### src/rtl/run_seq_pkg.sv
// Shared encodings for the run sequencer: FSM state values and phase indices.
package run_seq_pkg;

  localparam int unsigned StateW = 2;

  typedef enum logic [StateW-1:0] {
    StHold = 2'd0,
    StRun  = 2'd1,
    StDone = 2'd2
  } run_state_e;

  localparam logic [1:0] PhImem = 2'd0;
  localparam logic [1:0] PhProc = 2'd1;
  localparam logic [1:0] PhDmem = 2'd2;
  localparam logic [1:0] PhReg  = 2'd3;

endpackage

### src/rtl/mod_counter.sv
// Modulo-N up counter with enable, synchronous clear and terminal-count flag.
module mod_counter #(
  parameter int unsigned Width   = 2,
  parameter int unsigned Modulus = 4
) (
  input  logic             clock,
  input  logic             reset,
  input  logic             en,
  input  logic             clr,
  output logic [Width-1:0] count,
  output logic             tc
);

  localparam logic [Width-1:0] MaxCount = Width'(Modulus - 1);

  logic [Width-1:0] count_q, count_d;

  always_comb begin
    count_d = count_q;
    if (clr) begin
      count_d = '0;
    end else if (en) begin
      count_d = (count_q == MaxCount) ? '0 : count_q + 1'b1;
    end
  end

  always_ff @(posedge clock) begin
    if (reset) begin
      count_q <= '0;
    end else begin
      count_q <= count_d;
    end
  end

  assign count = count_q;
  assign tc    = (count_q == MaxCount);

endmodule

### src/rtl/run_sequencer.sv
// Run controller: holds the core in reset, then sequences one-hot phase enables
// for a bounded number of processor cycles (or until halt) and parks in DONE.
module run_sequencer
  import run_seq_pkg::*;
#(
  parameter int unsigned RESET_CYCLES = 2,
  parameter int unsigned RUN_CYCLES   = 150,
  parameter int unsigned CNT_W        = 16
) (
  input  logic             clock,
  input  logic             reset,
  input  logic             pause,
  input  logic             halt_in,
  output logic             proc_reset,
  output logic             imem_en,
  output logic             proc_en,
  output logic             dmem_en,
  output logic             regfile_en,
  output logic [CNT_W-1:0] cycle_count,
  output logic             done,
  output logic [1:0]       state
);

  localparam int unsigned      HoldW    = (RESET_CYCLES > 1) ? $clog2(RESET_CYCLES) : 1;
  localparam logic [CNT_W-1:0] RunLimit = CNT_W'(RUN_CYCLES);
  localparam bit               NoRun    = (RUN_CYCLES == 0);

  run_state_e       state_q, state_d;
  logic [CNT_W-1:0] cycle_q, cycle_d, cycle_inc;
  logic             halt_q, halt_d;

  logic             hold_tc;
  logic [HoldW-1:0] unused_hold_cnt;
  logic [1:0]       phase;
  logic             phase_tc;
  logic             run_active;
  logic             cycle_end;

  assign run_active = (state_q == StRun) && !pause;
  // A processor cycle completes on the edge that leaves phase 3.
  assign cycle_end  = run_active && phase_tc;
  assign cycle_inc  = cycle_q + 1'b1;

  mod_counter #(
    .Width   (HoldW),
    .Modulus (RESET_CYCLES)
  ) u_hold_cnt (
    .clock (clock),
    .reset (reset),
    .en    (state_q == StHold),
    .clr   (state_q != StHold),
    .count (unused_hold_cnt),
    .tc    (hold_tc)
  );

  mod_counter #(
    .Width   (2),
    .Modulus (4)
  ) u_phase_cnt (
    .clock (clock),
    .reset (reset),
    .en    (run_active),
    .clr   (state_q == StHold),
    .count (phase),
    .tc    (phase_tc)
  );

  always_comb begin
    state_d = state_q;
    cycle_d = cycle_q;
    halt_d  = halt_q;
    case (state_q)
      StHold: begin
        if (hold_tc) begin
          state_d = NoRun ? StDone : StRun;
        end
      end
      StRun: begin
        halt_d = halt_q | halt_in;
        if (cycle_end) begin
          cycle_d = cycle_inc;
          if (halt_q || halt_in || (cycle_inc == RunLimit)) begin
            state_d = StDone;
          end
        end
      end
      StDone: ;
      default: state_d = StHold;
    endcase
  end

  always_ff @(posedge clock) begin
    if (reset) begin
      state_q <= StHold;
      cycle_q <= '0;
      halt_q  <= 1'b0;
    end else begin
      state_q <= state_d;
      cycle_q <= cycle_d;
      halt_q  <= halt_d;
    end
  end

  assign proc_reset  = (state_q == StHold);
  assign imem_en     = run_active && (phase == PhImem);
  assign proc_en     = run_active && (phase == PhProc);
  assign dmem_en     = run_active && (phase == PhDmem);
  assign regfile_en  = run_active && (phase == PhReg);
  assign done        = (state_q == StDone);
  assign state       = state_q;
  assign cycle_count = cycle_q;

endmodule

### config.mk
export PLATFORM = asap7
export DESIGN_NAME = run_sequencer
export DESIGN_NICKNAME = d
export VERILOG_FILES = /design/src/rtl/run_seq_pkg.sv /design/src/rtl/mod_counter.sv /design/src/rtl/run_sequencer.sv
export SDC_FILE = /design/constraint.sdc
export NUM_CORES = 1
export LEC_CHECK = 0
export BUFFER_PORTS_ARGS = -buffer_cell BUFx2_ASAP7_75t_R
export CELL_PAD_IN_SITES_DETAIL_PLACEMENT = 0
export CELL_PAD_IN_SITES_GLOBAL_PLACEMENT = 1
export CORE_ASPECT_RATIO = 0.5
export CORE_MARGIN = 3
export CORE_UTILIZATION = 28
export CORNER = WC
export CTS_BUF_LIST = BUFx8_ASAP7_75t_R
export DETAILED_ROUTE_END_ITERATION = 12
export HOLD_SLACK_MARGIN = 8.0
export PLACE_DENSITY_LB_ADDON = 0.1
export SLEW_MARGIN = 20
export SYNTH_ARGS = -nofsm -noshare
export SYNTH_HDL_FRONTEND = slang
export SYNTH_HIERARCHICAL = 1
export SYNTH_MINIMUM_KEEP_SIZE = 0
export SYNTH_SLANG_ARGS = --single-unit
### constraint.sdc
# times in ps, capacitances in fF
create_clock -name clock -period 930 [get_ports clock]
set_input_delay 93 -clock clock [delete_from_list [all_inputs] [get_ports clock]]
set_output_delay 93 -clock clock [all_outputs]
set_load 1 [all_outputs]
==> reports/summary.txt, run 1 <==
Vias per cell = 5.68
Core area = 61.8 um2
# hold bufs at CTS = 0
Detail Route Antenna Nets = 0
Clock Path Buffers = 2
Worst setup EP type = register
Total congestion overflow = 0
Wire length on M4 = 41 um
WHS Endpoint = cycle_count[13]$_SDFFE_PP0P_
First-pass GRT wire length = 615 um
Post-CTS resize count = 0
# rows = 20
Worst EP arrival = 542 ps
IO buf count = 27
Synthesized net count = 154
GRT M3 Usage = 0.0374
Family with the most delay on the worst path = simple AND/OR/NAND/NOR gates
Power Density = 2130 mW/mm2
Vias in the first global route = 1150
DRC = 0
Gate Count Post-Synth = 150
Simple-gate share of the synthesized area = 0.344
M3 routed WL = 150 um
I/O Pins = 28
Distinct cells, synth = 32
GR Layer Usage M4 = 0.0156
Fill cells = 333
Multi-input gate area = 9.99 um2
Placed Instances = 210
WL final = 402 um
WHS = 62.6 ps
Unrepaired setup endpoints after global routing = no
Layout Nets = 179
FF-to-FF End = cycle_count[5]$_SDFFE_PP0P_
Mapped Area = 18.4 um2
Total GRT Usage = 0.0237
Post-route minimum period = 497 ps
Compound-Gate Fraction of Synth Area = 0.107
Mapped Avg Cell Area = 0.123 um2
CP Launch Type = register
Clk sinks = 22
Outcome = complete, no violations
Crit path max fanout = 12
Die area = 205 um2
Sequential Area = 6.42 um2
Area growth syn-to-layout = 16.6%
Inserted Diodes = 0
Share of layout cells above drive strength 1 = 0.382
Worst IR drop on VDD = 0.727 mV
Worst-Margin Slew = 182 ps
Non-filler cells, final = 213
Crit Path Class = register to register
WL M2 = 191 um
Final setup vio count = 0
Min-Delay Path Depth = 2
Router iterations before antenna repair = 2
Crit share post-route = 0.534
Worst-path cell chain = NOR2x1 > INVx1 > OR4x1 > OR2x2 > OR4x2 > XNOR2x2 > AND2x2
R2r startpoint = u_phase_cnt/count[0]$_SDFFE_PP0P_
Post-synthesis sequential element count = 22
Static Leak = 305 nW
Fmax = 2010 MHz
Max-Cap Viols = 0
Type of the worst min-delay path = primary input to register
Slew Limit Fails = 0
Syn. warnings = 34
DRT iter0 DRCs = 18
Adder-Cell Fraction of Synth Area = 0
Setup_tns = 0 ps
CTS tree = built
Crit path required time = 976 ps
Largest family of logic cells by synthesized area = simple AND/OR/NAND/NOR gates
Routed length per placed instance = 1.89 um
TritonCTS buffer count = 3
Routability cong. = 0.525
Post-CTS Setup Bufs = 0
Die width = 17.5 um
H-tree depth = 1
Vias = 1209
XOR/XNOR Fraction of Synth Area = 0.0910
CP max stage delay = 113 ps
M2 Use GR = 0.0553
Root Buffer = BUFx8
Worst-Skew Late Latency = 64 ps
Hpwl dp = 323 um
Sequential fraction of the synthesis area = 0.348
Register-to-register setup slack = 433 ps
Initial Util = 0.298
CP max stage cell = DFFHQNx1
Worst Reg-to-Reg Cells = 7
Clock slew at reported path FFs = 23 ps
Final hold violation count = 0
Buf/Inv on CP = 1
Largest net degree at the start of global routing = 18
Max-slew headroom = 0.432
Busiest grt layer = M2
Clk_skew = 2.46 ps
Worst Min Path Start = reset
Die Height = 11.7 um
==> cells by family (layout without fill, tap and decap cells) <==
family                    after synthesis  after routing
AOI/OAI and AO/OA                      16             16
DFF                                    22             22
xor gates and xnor gates               10             10
buffers and inverters                  38             61
and+or+nand+nor                        64             64
==> cells in the final DEF, fill, tap and decap left out, drive strengths merged <==
master	instances
OR3	9
INV	31
AND3	15
NAND2	6
AND2	10
DFFHQN	22
OR2	5
AOI211	1
NOR2	2
OA211	3
XNOR2	9
OA31	1
AO21	2
OR4	5
BUF	30
XOR2	1
AOI22	1
AND4	5
OR5	3
OAI21	6
OA21	2
NOR3	4
==> area by class of cell <==
class,count,share of cell area
clock buffers,3,0.0244
inverters,31,0.0665
multi-input cells,90,0.465
flip-flops and latches,22,0.299
well taps,40,0.0543
repair buffers,27,0.0916
==> flip-flops by register name, summed over array words and instances, names as in the netlist <==
name and flops:
state 2, cycle_count 16, halt_q 1, u_phase_cnt/count 2, u_hold_cnt/count 1
==> per-stage QoR <==
step,worst slack [ps],cell area [um2],utilization,power [mW]
final,433,21.5,0.348,0.0457
after global routing,419,21.5,0.348,0.0475
after CTS,433,21.5,0.348,0.0465
after floorplan,451,18.4,-,0.0302
after detailed placement,430,21.0,0.339,0.0314
after global placement,433,21.0,0.339,0.0314
==> worst max path at each step <==
stage,startpoint,end,slack [ps],depth (start not counted)
3_3_place_gp,u_phase_cnt/count[0]$_SDFFE_PP0P_,cycle_count[5]$_SDFFE_PP0P_,433,7
2_1_floorplan,cycle_count[2]$_SDFFE_PP0P_,state[1]$_SDFFE_PP0P_,451,6
3_5_place_dp,u_phase_cnt/count[0]$_SDFFE_PP0P_,cycle_count[5]$_SDFFE_PP0P_,430,7
6_report,u_phase_cnt/count[0]$_SDFFE_PP0P_,cycle_count[5]$_SDFFE_PP0P_,433,7
5_1_grt,u_phase_cnt/count[0]$_SDFFE_PP0P_,cycle_count[5]$_SDFFE_PP0P_,419,7
4_1_cts,u_phase_cnt/count[0]$_SDFFE_PP0P_,cycle_count[5]$_SDFFE_PP0P_,433,7
==> worst register-to-register path: cells and delay by family (launching register included) <==
family / cells / stage delay, ps
and+or+nand+nor: 5 / 304
buffers and inverters: 1 / 16
DFF: 1 / 113
xor gates and xnor gates: 1 / 46
==> Yosys cell counts <==
master    number  area, um2
XNOR2x1        4      0.700
OR4x1          2      0.204
OR4x2          3      0.350
AND3x1        14       1.22
AND4x2         1      0.117
XOR2x1         1      0.175
OR5x1          3      0.350
OAI21x1        6      0.700
AOI22x1        1      0.146
AOI211x1       1      0.175
BUFx6f         1      0.146
BUFx2          5      0.365
OR3x1          8      0.700
OR2x2          5      0.437
AND4x1         4      0.408
OA211x2        3      0.350
OA31x2         1      0.219
INVx2          2      0.117
AO21x1         2      0.175
AND2x2        10      0.875
OA21x2         2      0.204
OR3x2          1      0.102
NOR3x2         1      0.292
NAND2x1        6      0.525
NOR3x1         3      0.481
DFFHQNx1      22       6.42
INVx1         28       1.22
INVx4          1     0.0875
AND3x2         1      0.102
XNOR2x2        5      0.802
BUFx3          1     0.0875
NOR2x1         2      0.175
==> power by group <==
group / leakage [nW] / internal [mW] / switching [mW] / total (mW)
Sequential: 55.9 / 0.0233 / 0.000752 / 0.0242
Clock: 9.90 / 0.00861 / 0.00663 / 0.0152
Combinational: 239 / 0.00270 / 0.00337 / 0.00631
==> routing by layer <==
| metal | vias to the layer above | part of all wire |
|---|---|---|
| M4 | 13 | 0.10 |
| M1 | 529 | - |
| M6 | 0 | 0 |
| M5 | 0 | 0.047 |
| M2 | 629 | 0.48 |
| M7 | - | 0 |
| M3 | 38 | 0.37 |
Note: power is estimated with default switching activity, not from simulation.
==> run 2: changes to the inputs <==
==> constraint.sdc (replaced) <==
# times in ps, capacitances in fF
create_clock -name clock -period 410 [get_ports clock]
set_input_delay 41 -clock clock [delete_from_list [all_inputs] [get_ports clock]]
set_output_delay 41 -clock clock [all_outputs]
set_load 1 [all_outputs]
==> reports/summary.txt, run 2 (synthesis results as in run 1) <==
Router iterations before antenna repair = 4
Largest net degree at the start of global routing = 13
Min-Delay Path Depth = 2
Initial Util = 0.298
Final setup vio count = 5
CP Launch Type = register
Clk_skew = 2.31 ps
Worst-Skew Late Latency = 64 ps
Die area = 205 um2
Die Height = 11.7 um
Root Buffer = BUFx8
Vias per cell = 5.58
Leading cell type in the layout, fill and taps excluded = BUFx2
Slew Limit Fails = 0
Clock Path Buffers = 2
WHS Endpoint = cycle_count[13]$_SDFFE_PP0P_
Unrepaired setup endpoints after global routing = yes
Worst setup EP type = register
Worst-path cell chain = OR4x2 > OR3x2 > OR3x1 > XNOR2x2 > AND4x2 > OA31x2
DRC = 0
CP max stage cell = DFFHQNx1
Sequential power share = 0.480
Crit share post-route = 1.07
PnR worst setup slack = -28.2 ps
IO buf count = 27
Worst IR drop on VDD = 2.01 mV
Clk sinks = 22
Routability cong. = 0.508
Vias = 1435
Flip-flop count of the largest register after layout = 16
CP max stage delay = 80 ps
Hpwl dp = 360 um
Core area = 61.8 um2
Family with the most delay on the worst path = simple AND/OR/NAND/NOR gates
Sequential Area = 6.42 um2
FF-to-FF End = state[1]$_SDFFE_PP0P_
Switching Share = 0.225
Area growth syn-to-layout = 36.6%
Clock network fraction of total power = 0.367
Type of the worst min-delay path = primary input to register
Worst Reg-to-Reg Cells = 6
WL final = 423 um
Placed Instances = 243
Static Leak = 393 nW
Clock slew at reported path FFs = 24 ps
TritonCTS buffer count = 3
Final hold violation count = 0
DRT iter0 DRCs = 22
H-tree depth = 1
Total congestion overflow = 0
Non-filler cells, final = 257
Worst-Margin Slew = 94.6 ps
Worst EP arrival = 485 ps
I/O Pins = 28
Inserted Diodes = 0
Fill cells = 335
Max-slew headroom = 0.704
Share of layout cells above drive strength 1 = 0.512
Total GRT Usage = 0.0251
Multi-input gate area = 10.0 um2
Max-Cap Viols = 0
Power Density = 4470 mW/mm2
Post-route minimum period = 438 ps
# hold bufs at CTS = 0
Layout Nets = 222
Setup WS pre-CTS = -33.9 ps
Buf/Inv on CP = 0
Crit path required time = 457 ps
Die width = 17.5 um
Register-to-register setup slack = -28 ps
Outcome = complete, but fails checks
Commonest cells after routing, fill and taps aside = 58 x BUFx2, 28 x INVx1, 22 x DFFHQNx1
Detail Route Antenna Nets = 0
Failing checks = negative setup slack
Fmax = 2280 MHz
CTS tree = built
First-pass GRT wire length = 652 um
Worst Min Path Start = reset
# rows = 20
Crit path max fanout = 3
Final design utilization = 0.407
Routed length per placed instance = 1.65 um
Setup_tns = -79.6 ps
Crit Path Class = register to register
Vias in the first global route = 1359
Internal power = 0.0868 mW
Switching pwr = 0.0253 mW
Gate power share = 0.153
R2r startpoint = cycle_count[3]$_SDFFE_PP0P_
[run 2: cell count changes in the layout (fill, tap and decap cells not counted), sizes merged]
cell  previous run  this run
BUF             30        74
[run 2: worst max path at each step]
stage	cells after the start	to	from
2_1_floorplan	6	state[1]$_SDFFE_PP0P_	cycle_count[2]$_SDFFE_PP0P_
3_3_place_gp	6	state[1]$_SDFFE_PP0P_	cycle_count[6]$_SDFFE_PP0P_
3_5_place_dp	6	state[1]$_SDFFE_PP0P_	cycle_count[6]$_SDFFE_PP0P_
4_1_cts	6	state[1]$_SDFFE_PP0P_	cycle_count[3]$_SDFFE_PP0P_
5_1_grt	6	state[1]$_SDFFE_PP0P_	cycle_count[3]$_SDFFE_PP0P_
6_report	6	state[1]$_SDFFE_PP0P_	cycle_count[3]$_SDFFE_PP0P_
[run 2: routing by layer]
layer	wire length (um)	up-vias	track usage
M3	174	61	0.0459
M1	-	617	-
M6	0	0	0
M7	0	-	0
M5	19	0	0.00897
M2	185	741	0.0527
M4	43	16	0.0156
[run 2: cell type report]
| type | instances | area share |
|---|---|---|
| multi-input cells | 90 | 0.397 |
| flip-flops and latches | 22 | 0.255 |
| well taps | 40 | 0.0463 |
| clock buffers | 4 | 0.0278 |
| repair buffers | 70 | 0.217 |
| inverters | 31 | 0.0568 |
[run 2: timing repair]
action / CTS / global route
gates resized for setup: 5 / 7
pin swaps: 15 / 5
setup endpoints to repair: 11 / 14
setup buffers: 5 / 5
[run 2: metrics by stage]
stage	hold WS [ps]	instance area, um2	power (mW)
floorplan	34.0	18.5	0.0683
finish	9.28	25.2	0.113
detailed placement	81.3	23.5	0.0719
global placement	79.6	23.5	0.0717
CTS	8.89	24.7	0.112
global route	10.7	25.2	0.116
[run 2: power by group through the flow]
| stage | logic [mW] | clock network (mW) | registers [mW] |
|---|---|---|---|
| after global placement | 0.0160 | 0 | 0.0558 |
| final | 0.0172 | 0.0413 | 0.0540 |
| after global routing | 0.0182 | 0.0433 | 0.0541 |
| after detailed placement | 0.0161 | 0 | 0.0557 |
| after floorplan | 0.0120 | 0 | 0.0563 |
| after CTS | 0.0163 | 0.0421 | 0.0540 |
==> run 3: changes to the inputs <==
--- a/config.mk
+++ b/config.mk
@@ -8,8 +8,6 @@
 export BUFFER_PORTS_ARGS = -buffer_cell BUFx2_ASAP7_75t_R
 export CELL_PAD_IN_SITES_DETAIL_PLACEMENT = 0
 export CELL_PAD_IN_SITES_GLOBAL_PLACEMENT = 1
-export CORE_ASPECT_RATIO = 0.5
-export CORE_MARGIN = 3
 export CORE_UTILIZATION = 28
 export CORNER = WC
 export CTS_BUF_LIST = BUFx8_ASAP7_75t_R
==> reports/summary.txt, run 3 (synthesis results as in run 1) <==
Crit path max fanout = 4
Internal power = 0.0869 mW
Worst-Skew Late Latency = 65 ps
H-tree depth = 1
Fill cells = 343
TritonCTS buffer count = 3
Power Density = 4480 mW/mm2
Leading cell type in the layout, fill and taps excluded = BUFx2
Total GRT Usage = 0.0486
Post-route minimum period = 443 ps
Failing checks = negative setup slack
Unrepaired setup endpoints after global routing = yes
Total congestion overflow = 0
Initial Util = 0.293
Flip-flop count of the largest register after layout = 16
Gate power share = 0.152
Wire length on M4 = 31 um
Sequential Area = 6.42 um2
Router iterations before antenna repair = 3
CP Launch Type = register
Vias in the first global route = 1365
Worst setup EP type = register
Die width = 10.1 um
Clock Path Buffers = 2
Clock slew at reported path FFs = 25 ps
Routability cong. = 0.505
IO buf count = 27
Detail Route Antenna Nets = 0
Final hold violation count = 0
I/O Pins = 28
Clk_skew = 2.93 ps
Static Leak = 380 nW
Largest net degree at the start of global routing = 16
Die area = 102 um2
Fmax = 2260 MHz
Final design utilization = 0.402
WL M2 = 178 um
Clk sinks = 22
Worst IR drop on VDD = 1.45 mV
WL final = 387 um
Crit path required time = 458 ps
Crit Path Class = register to register
Layout Nets = 219
CTS tree = built
Setup WS pre-CTS = -50.3 ps
Routed length per placed instance = 1.42 um
DRC = 0
Outcome = complete, but fails checks
Root Buffer = BUFx8
Switching Share = 0.230
Commonest cells after routing, fill and taps aside = 61 x BUFx2, 28 x INVx1, 22 x DFFHQNx1
Worst-Margin Slew = 92.3 ps
First-pass GRT wire length = 622 um
Switching pwr = 0.0261 mW
Final setup vio count = 6
Max-slew headroom = 0.712
DRT iter0 DRCs = 11
Placed Instances = 261
Hpwl dp = 304 um
Share of layout cells above drive strength 1 = 0.500
Crit share post-route = 1.08
PnR worst setup slack = -33.2 ps
Slew Limit Fails = 0
Multi-input gate area = 9.99 um2
WHS = 10.9 ps
Max-Cap Viols = 0
Area growth syn-to-layout = 37.3%
Non-filler cells, final = 272
Worst EP arrival = 492 ps
Vias per cell = 5.40
Inserted Diodes = 0
M3 routed WL = 164 um
Vias = 1469
Die Height = 10.1 um
Clock network fraction of total power = 0.371
Sequential power share = 0.476
Type of the worst min-delay path = primary input to register
# rows = 29
Core area = 63.0 um2
run 3: what timing repair did:
item | in CTS | in global routing
pin swaps | 7 | 9
resized for setup | 4 | 2
setup endpoints to repair | 11 | 11
hold buffers | 0 | 0
cloned | 0 | 0
setup buffers | 3 | 4
run 3: final timing paths:
check | startpoint | endpoint | slack, ps | cells after the start
max | cycle_count[1]$_SDFFE_PP0P_ | state[1]$_SDFFE_PP0P_ | -33 | 6
min | reset | cycle_count[13]$_SDFFE_PP0P_ | 11 | 2
max reg2reg | cycle_count[1]$_SDFFE_PP0P_ | state[1]$_SDFFE_PP0P_ | -33 | 6
min reg2reg | halt_q$_SDFFE_PP0P_ | halt_q$_SDFFE_PP0P_ | 102 | 2
run 3: cell type report:
class | count | share of cell area
repair buffers | 67 | 0.201
multi-input cells | 90 | 0.395
flip-flops and latches | 22 | 0.253
inverters | 31 | 0.0565
well taps | 58 | 0.0668
clock buffers | 4 | 0.0276
run 3: critical path, stage by stage, from the launching register on:
cell	delay, ps
DFFHQNx1	81
OR4x2	79
OR3x2	64
OR3x1	58
XNOR2x2	48
AND4x2	54
OA31x2	41
run 3: layer usage:
layer	track usage	share of wire
M7	0	0
M6	0	0
M5	0.0169	0.034
M4	0.0195	0.080
M3	0.0837	0.42
M2	0.119	0.46
run 3: power groups by stage:
stage / combinational, mW / sequential [mW] / clock (mW)
2_1_floorplan: 0.0120 / 0.0563 / 0
3_3_place_gp: 0.0157 / 0.0559 / 0
3_5_place_dp: 0.0159 / 0.0558 / 0
4_1_cts: 0.0161 / 0.0540 / 0.0427
5_1_grt: 0.0181 / 0.0541 / 0.0440
6_report: 0.0173 / 0.0540 / 0.0421
run 3: per-stage QoR:
step           area [um2]  TNS, ps  power, mW
2_1_floorplan        18.5     -148     0.0683
3_3_place_gp         24.0     -167     0.0716
3_5_place_dp         24.0     -195     0.0717
4_1_cts              25.0    -82.0      0.113
5_1_grt              25.3     -175      0.116
6_report             25.3    -83.5      0.113
